File: src/rtl/mem_xfer_pkg.sv
// Shared types and helpers for the memory transfer engine.
// Holds the FSM state encoding, default sizes and burst length clamp.
package mem_xfer_pkg;

    localparam int DEF_DATA_W = 8;
    localparam int DEF_DEPTH  = 16;

    typedef enum logic [2:0] {
        IDLE   = 3'd0,
        LOAD   = 3'd1,
        XFER   = 3'd2,
        UNLOAD = 3'd3,
        DONE   = 3'd4
    } state_t;

    // A zero or oversized request means a full-depth burst.
    function automatic int unsigned eff_len(
        input int unsigned len,
        input int unsigned depth
    );
        return (len == 0 || len > depth) ? depth : len;
    endfunction

endpackage

File: src/rtl/sync_fifo.sv
// Small synchronous FIFO with show-ahead read and flush.
// Ports: clk, rst, flush, push/wdata, pop/rdata, full, empty.
module sync_fifo #(
    parameter int DATA_W = 8,
    parameter int AW     = 2
) (
    input  logic              clk,
    input  logic              rst,
    input  logic              flush,
    input  logic              push,
    input  logic [DATA_W-1:0] wdata,
    input  logic              pop,
    output logic [DATA_W-1:0] rdata,
    output logic              full,
    output logic              empty
);

    logic [DATA_W-1:0] mem [2**AW];
    logic [AW:0]       wp;
    logic [AW:0]       rp;
    logic              do_push;
    logic              do_pop;

    assign do_push = push && !full;
    assign do_pop  = pop && !empty;

    // Extra pointer bit tells a wrapped (full) FIFO from an empty one.
    assign empty = (wp == rp);
    assign full  = (wp[AW] != rp[AW]) && (wp[AW-1:0] == rp[AW-1:0]);
    assign rdata = mem[rp[AW-1:0]];

    always_ff @(posedge clk) begin
        if (do_push && !flush)
            mem[wp[AW-1:0]] <= wdata;
    end

    always_ff @(posedge clk) begin
        if (rst || flush) begin
            wp <= '0;
            rp <= '0;
        end else begin
            if (do_push)
                wp <= wp + 1'b1;
            if (do_pop)
                rp <= rp + 1'b1;
        end
    end

endmodule

File: src/rtl/mem_xfer_engine.sv
// Burst load -> FIFO move (copy/reverse) -> stream unload, with XOR checks.
// Ports: start/len/reverse/abort control, in_* load, out_* unload, status.
module mem_xfer_engine
    import mem_xfer_pkg::*;
#(
    parameter int DATA_W  = DEF_DATA_W,
    parameter int DEPTH   = DEF_DEPTH,
    parameter int FIFO_AW = 2,
    parameter int CNT_W   = $clog2(DEPTH) + 1
) (
    input  logic              clk,
    input  logic              rst,
    input  logic              start,
    input  logic [CNT_W-1:0]  len,
    input  logic              reverse,
    input  logic              abort,
    input  logic [DATA_W-1:0] in_data,
    input  logic              in_valid,
    output logic              in_ready,
    output logic [DATA_W-1:0] out_data,
    output logic              out_valid,
    input  logic              out_ready,
    output logic              out_last,
    output logic              busy,
    output logic              done,
    output logic              chk_err,
    output logic [CNT_W-1:0]  xfer_cnt
);

    localparam int IW = $clog2(DEPTH);

    state_t            state;
    logic [CNT_W-1:0]  l_len;
    logic              rev;
    logic [CNT_W-1:0]  ld_cnt;
    logic [CNT_W-1:0]  wr_cnt;
    logic [CNT_W-1:0]  rd_cnt;
    logic [CNT_W-1:0]  out_cnt;
    logic [DATA_W-1:0] ld_chk;
    logic [DATA_W-1:0] ul_chk;
    logic [DATA_W-1:0] src [DEPTH];
    logic [DATA_W-1:0] dst [DEPTH];

    logic              aborting;
    logic              ld_hs;
    logic              ul_hs;
    logic              f_push;
    logic              f_pop;
    logic              f_full;
    logic              f_empty;
    logic [DATA_W-1:0] f_rdata;
    logic [IW-1:0]     dst_idx;

    // abort beats every handshake in the same cycle.
    assign aborting = abort && (state != IDLE);
    assign ld_hs    = (state == LOAD) && in_valid && in_ready && !abort;
    assign ul_hs    = (state == UNLOAD) && out_valid && out_ready && !abort;
    assign f_push   = (state == XFER) && !f_full && (wr_cnt < l_len) && !abort;
    assign f_pop    = (state == XFER) && !f_empty && !abort;

    assign dst_idx  = rev ? IW'(l_len - rd_cnt - CNT_W'(1))
                          : rd_cnt[IW-1:0];
    assign out_data = dst[out_cnt[IW-1:0]];
    assign busy     = (state != IDLE);
    assign xfer_cnt = rd_cnt;

    sync_fifo #(
        .DATA_W (DATA_W),
        .AW     (FIFO_AW)
    ) u_fifo (
        .clk   (clk),
        .rst   (rst),
        .flush (aborting),
        .push  (f_push),
        .wdata (src[wr_cnt[IW-1:0]]),
        .pop   (f_pop),
        .rdata (f_rdata),
        .full  (f_full),
        .empty (f_empty)
    );

    always_ff @(posedge clk) begin
        if (ld_hs)
            src[ld_cnt[IW-1:0]] <= in_data;
    end

    always_ff @(posedge clk) begin
        if (f_pop)
            dst[dst_idx] <= f_rdata;
    end

    always_ff @(posedge clk) begin
        if (rst) begin
            state     <= IDLE;
            l_len     <= '0;
            rev       <= 1'b0;
            ld_cnt    <= '0;
            wr_cnt    <= '0;
            rd_cnt    <= '0;
            out_cnt   <= '0;
            ld_chk    <= '0;
            ul_chk    <= '0;
            in_ready  <= 1'b0;
            out_valid <= 1'b0;
            out_last  <= 1'b0;
            done      <= 1'b0;
            chk_err   <= 1'b0;
        end else if (aborting) begin
            state     <= IDLE;
            ld_cnt    <= '0;
            wr_cnt    <= '0;
            rd_cnt    <= '0;
            out_cnt   <= '0;
            in_ready  <= 1'b0;
            out_valid <= 1'b0;
            out_last  <= 1'b0;
            done      <= 1'b0;
        end else begin
            done <= 1'b0;
            unique case (state)
                IDLE: begin
                    if (start) begin
                        l_len    <= CNT_W'(eff_len(32'(len), DEPTH));
                        rev      <= reverse;
                        ld_cnt   <= '0;
                        wr_cnt   <= '0;
                        rd_cnt   <= '0;
                        out_cnt  <= '0;
                        ld_chk   <= '0;
                        ul_chk   <= '0;
                        chk_err  <= 1'b0;
                        in_ready <= 1'b1;
                        state    <= LOAD;
                    end
                end
                LOAD: begin
                    if (ld_hs) begin
                        ld_cnt <= ld_cnt + CNT_W'(1);
                        ld_chk <= ld_chk ^ in_data;
                        if (ld_cnt == l_len - CNT_W'(1)) begin
                            in_ready <= 1'b0;
                            state    <= XFER;
                        end
                    end
                end
                XFER: begin
                    if (f_push)
                        wr_cnt <= wr_cnt + CNT_W'(1);
                    if (f_pop) begin
                        rd_cnt <= rd_cnt + CNT_W'(1);
                        if (rd_cnt == l_len - CNT_W'(1)) begin
                            out_valid <= 1'b1;
                            out_last  <= (l_len == CNT_W'(1));
                            state     <= UNLOAD;
                        end
                    end
                end
                UNLOAD: begin
                    if (ul_hs) begin
                        ul_chk  <= ul_chk ^ out_data;
                        out_cnt <= out_cnt + CNT_W'(1);
                        if (out_last) begin
                            out_valid <= 1'b0;
                            out_last  <= 1'b0;
                            done      <= 1'b1;
                            state     <= DONE;
                        end else begin
                            out_last <= (out_cnt + CNT_W'(2) == l_len);
                        end
                    end
                end
                DONE: begin
                    chk_err <= (ld_chk != ul_chk);
                    state   <= IDLE;
                end
                default: state <= IDLE;
            endcase
        end
    end

endmodule

File: config.mk
export PLATFORM = ihp-sg13g2
export DESIGN_NAME = mem_xfer_engine
export DESIGN_NICKNAME = d
export VERILOG_FILES = /design/src/rtl/mem_xfer_pkg.sv /design/src/rtl/sync_fifo.sv /design/src/rtl/mem_xfer_engine.sv
export SDC_FILE = /design/constraint.sdc
export NUM_CORES = 1
export LEC_CHECK = 0
export BUFFER_PORTS_ARGS = -buffer_cell sg13g2_buf_2
export CAP_MARGIN = 20
export CORE_ASPECT_RATIO = 1.4
export CORE_MARGIN = 24
export CORE_UTILIZATION = 40
export DETAILED_ROUTE_END_ITERATION = 8
export SLEW_MARGIN = 20
export SYNTH_ARGS = -nofsm -noshare
export SYNTH_HDL_FRONTEND = slang
export SYNTH_HIERARCHICAL = 1
export SYNTH_SLANG_ARGS = --single-unit
export TNS_END_PERCENT = 100
File: constraint.sdc
create_clock -name clk -period 5.1 [get_ports clk]
set_input_delay 1.02 -clock clk [delete_from_list [all_inputs] [get_ports clk]]
set_output_delay 1.02 -clock clk [all_outputs]
set_load 0.05 [all_outputs]
==> flow_summary_export.csv, run 1 <==
group,metric,value,unit
sta,fmax,299,MHz
critical_path,path_cells,"buf_1, buf_1, buf_1, mux4_1, mux4_1, buf_2",
clocking,clkLatencyLatePin,0.28,ns
power_and_ir_drop,swShare,0.148,
detailed_routing,dr_total_vias,11900,
sta,maxSlewHeadroom,0.678,
cells_and_area,fin_nets,1904,
detailed_routing,postRouteAntennaNets,0,
sta,rsz0062_at_grt,"false",
yosys,synth.distinct_cells,37,
place,gp_congestion,0.468,
power_and_ir_drop,pwr_density_cell,176,mW/mm^2
cells_and_area,stdcell_count,1886,
die,dieArea,0.110,sq mm
sta,worst_slack,1.75,ns
yosys,netlist.area_leader.share,0.540,
yosys,synth_area,0.0321,sq mm
clocking,clock-sinks,354,
critical_path,reg2reg_to,"dst[6][3]",
die,fp.coreArea,0.0795,sq mm
yosys,yosysWarnings,4,
power_and_ir_drop,power_leakage,2870,nW
critical_path,cpPeakStageDelay,0.40,ns
sta,period_needed,3.35,ns
power_and_ir_drop,switching_power,0.960,mW
sta,drv_fanout,0,
power_and_ir_drop,combPwrFrac,0.029,
clocking,ctsHtreeMaxLevel,3,
place,portBuffers,38,
detailed_routing,drt_iter0_drc,821,
critical_path,timing.critical_path.to,"out_data[5]",
yosys,synth_ff_type,"dfrbpq_1",
yosys,yosysMostFrequentCell,"dfrbpq_1",
critical_path,cp-end-kind,"output port",
clocking,cts_buffer_depth,3,
min_path,min_from,"dst[12][0]",
cells_and_area,drive_gt1_frac,0.0578,
die,start_util,0.404,
clocking,cts_resized,0,
detailed_routing,wl_per_cell,31.0,um
yosys,synth_area_leaders,"dfrbpq_1 54%, mux4_1 10%, mux2_1 9.5%, a21o_1 4.3%, nor2_1 3.8%",
clocking,cts_setup_buffers,0,
power_and_ir_drop,p_int,5.52,mW
critical_path,cp.depth,6,
cells_and_area,n_antenna_cell,0,
grt,antenna_found_initial,0,
run,maxCapViolCount,0,
place,dp_hpwl,45600,um
grt,grt_max_degree,9,
sta,fin_setup_tns,0,ns
run_status,status,"complete, no violations",
sta,finClkSkew,0.0102,ns
yosys,netlist_top_cells_count,"354 x dfrbpq_1, 170 x nor2_1, 169 x mux2_1",
die,die_w,287,um
yosys,syn_inst,1494,
critical_path,path_delay_family,"buffers and inverters",
cells_and_area,final_design_area_no_fill,0.0369,sq mm
grt,grt-ovfl-total,0,
sta,setup_viol,0,
power_and_ir_drop,max-vdd-ir-drop,0.00284,V
grt,grt_pass1_vias,12000,
grt,grt_use_total,0.0692,
power_and_ir_drop,p_clk_frac,0.383,
yosys,synth_area_leader_cell,"dfrbpq_1",
min_path,hold_path.class,"reg2reg",
critical_path,critical_path.most_common_cell,"buf_1",
clocking,clockRootBuffer,"buf_16",
die,tap_cells,0,
critical_path,reg2reg_from,"l_len[1]",
yosys,syn-mean-instance-area,21.5,sq um
critical_path,r2r_setup_slack,2.62,ns
clocking,postCtsHoldBufs,0,
critical_path,cp-start-kind,"register",
sta,max_slew.worst_pin.slew,0.806,ns
critical_path,required,4.08,ns
sta,hold_viol,0,
cells_and_area,area_delta_synth_final,14.9,%
critical_path,arrival,2.33,ns
critical_path,slowest_stage,"buf_1",
yosys,ys_seq_area_frac,0.540,
detailed_routing,dr.pass1.iters,5,
critical_path,reg2reg_depth,11,
die,pin_count,39,
place,dpl_cell_area,0.0343,sq mm
yosys,synth.ff_latch_count,354,
place,dp_cells,1828,
clocking,cts_buffers,54,
die,row_count,88,
power_and_ir_drop,p_seq_frac,0.587,
clocking,clk_pin_slew_worst_paths,0.02,ns
critical_path,critPathMaxFanout,8,
clocking,cts_tree,"done",
detailed_routing,drc,0,
detailed_routing,totalWireLength,58500,um
cells_and_area,postLayoutCoreUtil,0.464,
critical_path,path_buf_inv,4,
die,die_y,383,um
grt,grt_pass1_wl,89300,um
sta,fin_crit_sh,0.656,
critical_path,worstSetupPathType,"reg2out",
sta,finalMaxSlewViolations,0,
place,place_ws,2.04,ns
detailed_routing,via_per_inst,6.29,
-- registers in the layout (all words and copies together) (netlist names), 3 cells and up, named ones only --
register	cells
dst	128
l_len	5
ld_chk	8
ld_cnt	5
out_cnt	5
src	128
state	3
u_fifo/mem	32
u_fifo/rp	3
u_fifo/wp	3
ul_chk	8
wr_cnt	5
xfer_cnt	5
-- cells by family (layout without fill, tap and decap cells) --
logic type / Yosys count / count (layout) / share of synthesized area
buf+inv: 167 / 207 / 0.0467
flops: 354 / 354 / 0.540
compound gates: 230 / 230 / 0.0801
simple gates: 436 / 436 / 0.114
xor+xnor: 51 / 51 / 0.0231
other cells: 2 / 354 / 0.000452
mux: 254 / 254 / 0.196
-- metrics by stage --
stage | power [mW] | hold slack [ns]
final | 6.48 | 0.290
after floorplan | 3.98 | 0.266
after global routing | 6.62 | 0.309
after CTS | 6.50 | 0.292
after global placement | 4.02 | 0.276
after detailed placement | 4.02 | 0.285
-- power by group through the flow --
stage / Clock (mW) / Combinational, mW / Sequential, mW
6_report: 2.48 / 0.191 / 3.81
5_1_grt: 2.60 / 0.214 / 3.81
4_1_cts: 2.51 / 0.188 / 3.81
3_5_place_dp: 0 / 0.187 / 3.84
3_3_place_gp: 0 / 0.183 / 3.84
2_1_floorplan: 0 / 0.144 / 3.83
-- placed cells by master (no fill, tap or decap), drive strengths merged --
cell type / n
a21o: 108
a21oi: 36
a221oi: 8
a22oi: 22
and2: 11
and3: 9
buf: 180
dfrbpq: 354
inv: 27
mux2: 170
mux4: 84
nand2: 96
nand2b: 19
nand3: 50
nand3b: 10
nand4: 7
nor2: 170
nor2b: 22
nor3: 20
nor4: 10
o21ai: 56
or2: 4
or3: 4
or4: 4
tiehi: 354
xnor2: 17
xor2: 34
-- final cells by class --
type                            instances  area, sq um
Multi-Input combinational cell        971        13300
Timing Repair Buffer                  122          954
Tie cell                              354         2570
Sequential cell                       354        17300
Inverter                               27          152
Fill cell                            4479        42600
Clock buffer                           58         2630
-- worst min path at each step --
stage	to	depth (start not counted)
3_3_place_gp	dst[7][0]	2
6_report	dst[12][0]	2
3_5_place_dp	dst[12][0]	2
5_1_grt	dst[12][2]	2
4_1_cts	dst[12][2]	2
2_1_floorplan	dst[12][0]	2
-- worst reg2reg max path, stage delays in order (launching register included) --
cell and delay [ns]:
dfrbpq_1 0.20, buf_1 0.16, nor2b_2 0.13, o21ai_1 0.25, mux2_2 0.25, a221oi_1 0.44
a21oi_2 0.19, buf_1 0.18, buf_1 0.18, buf_1 0.20, nor2_1 0.09, a21o_1 0.09
-- metal layers --
layer,track usage,vias up,wire length [um]
Metal5,0,-,2
Metal4,0.00161,2,1880
Metal3,0.0981,243,23000
Metal2,0.185,5560,33700
Metal1,-,6055,-
No activity file was read; power rests on OpenSTA's default activity.
==> inputs of run 2 (changes only) <==
ABC_AREA = 1   (was not set)
clock period = 2.72 ns   (was 5.1 ns; I/O delays follow)
==> flow_summary_export.csv, run 2 <==
group,metric,value,unit
detailed_routing,postRouteAntennaNets,0,
place,place_ws,0.431,ns
yosys,synth_ff_type,"dfrbpq_1",
die,start_util,0.404,
yosys,synth_area_leader_cell,"dfrbpq_1",
sta,fin_crit_sh,0.870,
sta,finalMaxSlewViolations,0,
grt,grt_use_total,0.0776,
cells_and_area,final_design_area_no_fill,0.0396,sq mm
detailed_routing,totalWireLength,71400,um
die,die_w,299,um
critical_path,r2r_setup_slack,0.54,ns
critical_path,path_buf_inv,3,
sta,hold_viol,0,
place,dpl_cell_area,0.0370,sq mm
grt,grt-ovfl-total,0,
power_and_ir_drop,power_leakage,3150,nW
critical_path,reg2reg_from,"u_fifo/rp[2]",
run,maxCapViolCount,0,
cells_and_area,seq_area,0.0173,sq mm
clocking,clock-sinks,354,
yosys,synth.ff_latch_count,354,
clocking,ctsHtreeMaxLevel,3,
yosys,yosysMostFrequentCell,"nand2_1",
power_and_ir_drop,pwr_density_cell,345,mW/mm^2
die,row_count,92,
power_and_ir_drop,max-vdd-ir-drop,0.00665,V
clocking,cts_buffer_depth,3,
critical_path,cpPeakStageDelay,0.30,ns
yosys,synth_area_leaders,"dfrbpq_1 49%, nand2_1 8.6%, o21ai_1 7.0%, nand2_2 5.7%, nand3_1 4.4%",
clocking,cts_resized,0,
sta,finClkSkew,0.0140,ns
sta,fmax,423,MHz
detailed_routing,wl_per_cell,26.1,um
cells_and_area,n_antenna_cell,0,
grt,antenna_found_initial,0,
cells_and_area,drive_gt1_frac,0.120,
detailed_routing,drt_iter0_drc,1055,
cells_and_area,final_cell_mix,"416 x nand2_1, 354 x dfrbpq_1, 354 x tiehi, 273 x o21ai_1, 214 x buf_1",
clocking,clockRootBuffer,"buf_16",
sta,period_needed,2.37,ns
yosys,syn_inst,2271,
sta,rsz0062_at_grt,"false",
critical_path,path_delay_family,"buffers and inverters",
sta,max_slew.worst_pin.slew,0.621,ns
critical_path,path_cells,"buf_1, buf_1, a21oi_1, o21ai_1, nand3_1, nand3_1, nand2_1, buf_2",
die,fp.coreArea,0.0873,sq mm
cells_and_area,layout_commonest_cell,"nand2_1",
sta,setup_viol,0,
yosys,synth.distinct_cells,36,
yosys,yosysWarnings,4,
cells_and_area,multi_input_comb_area,0.0141,sq mm
min_path,hold_path.class,"reg2reg",
grt,grt_max_degree,9,
cells_and_area,fin_nets,2753,
detailed_routing,via_per_inst,6.02,
cells_and_area,area_delta_synth_final,12.3,%
grt,grt_pass1_vias,16200,
clocking,cts_setup_buffers,0,
critical_path,cp-end-kind,"output port",
critical_path,worstSetupPathType,"reg2out",
yosys,netlist.area_leader.share,0.491,
sta,holdWs,0.281,ns
detailed_routing,dr.pass1.iters,5,
min_path,min_from,"wr_cnt[4]",
die,pin_count,39,
critical_path,cp-start-kind,"register",
detailed_routing,drc,0,
critical_path,arrival,1.82,ns
place,dp_hpwl,56400,um
die,tap_cells,0,
sta,maxSlewHeadroom,0.752,
place,portBuffers,38,
critical_path,slowest_stage,"dfrbpq_1",
place,gp_congestion,0.505,
grt,grt_pass1_wl,110000,um
cells_and_area,n_fill_cell,5273,
detailed_routing,dr_total_vias,16500,
clocking,cts_tree,"done",
yosys,synth_area,0.0353,sq mm
sta,worst_slack,0.353,ns
run_status,status,"complete, no violations",
clocking,clkLatencyLatePin,0.28,ns
yosys,netlist_top_cells_count,"416 x nand2_1, 354 x dfrbpq_1, 273 x o21ai_1",
clocking,cts_buffers,54,
clocking,postCtsHoldBufs,0,
die,die_y,399,um
clocking,clk_pin_slew_worst_paths,0.02,ns
yosys,syn-mean-instance-area,15.5,sq um
critical_path,required,2.18,ns
sta,fin_setup_tns,0,ns
sta,drv_fanout,0,
yosys,ys_seq_area_frac,0.491,
die,dieArea,0.119,sq mm
critical_path,critPathMaxFanout,8,
==> run 2: worst paths after layout <==
path / to / cells past startpoint
hold / removal: wr_cnt[4] / 1
hold reg to reg: wr_cnt[4] / 1
setup reg to reg: dst[1][7] / 10
setup / recovery: out_data[7] / 8
==> run 2: area by class of cell <==
cell class	count	share of cell area
Sequential cell	354	0.438
Clock buffer	58	0.0664
Timing Repair Buffer	265	0.0513
Tie cell	354	0.0648
Multi-Input combinational cell	1546	0.357
Inverter	158	0.0231
==> run 2: where the power goes <==
group	total (mW)	internal (mW)	switching (mW)
combinational	1.58	0.386	1.19
clock	4.67	3.10	1.57
sequential	7.42	7.32	0.0953
total	13.7	10.8	2.85
==> run 2: metrics by stage <==
step | cells | total power [mW] | util
6_report | 2735 | 13.7 | 0.454
3_3_place_gp | 2677 | 9.01 | 0.424
2_1_floorplan | 2623 | 8.72 | -
4_1_cts | 2735 | 13.7 | 0.454
3_5_place_dp | 2677 | 9.03 | 0.424
5_1_grt | 2735 | 14.1 | 0.454
==> run 2: cell families after synthesis <==
group                  synth area share
flip-flops                        0.491
buffers and inverters             0.108
other                          0.000411
AND/OR/NAND/NOR                   0.269
AO/OA/AOI/OAI                     0.114
XOR/XNOR                         0.0169
==> run 2: worst register-to-register path: cells and delay by family (launching register included) <==
family	cells	stage delay (ns)
buf+inv	2	0.33
flops	1	0.21
xor+xnor	1	0.17
simple gates	7	1.37
==> run 2: layer usage <==
layer,GRT usage,wire (um),vias up
Metal5,0,47,-
Metal3,0.108,27700,564
Metal2,0.210,39600,7522
Metal1,-,-,8376
Metal4,0.00257,3990,4
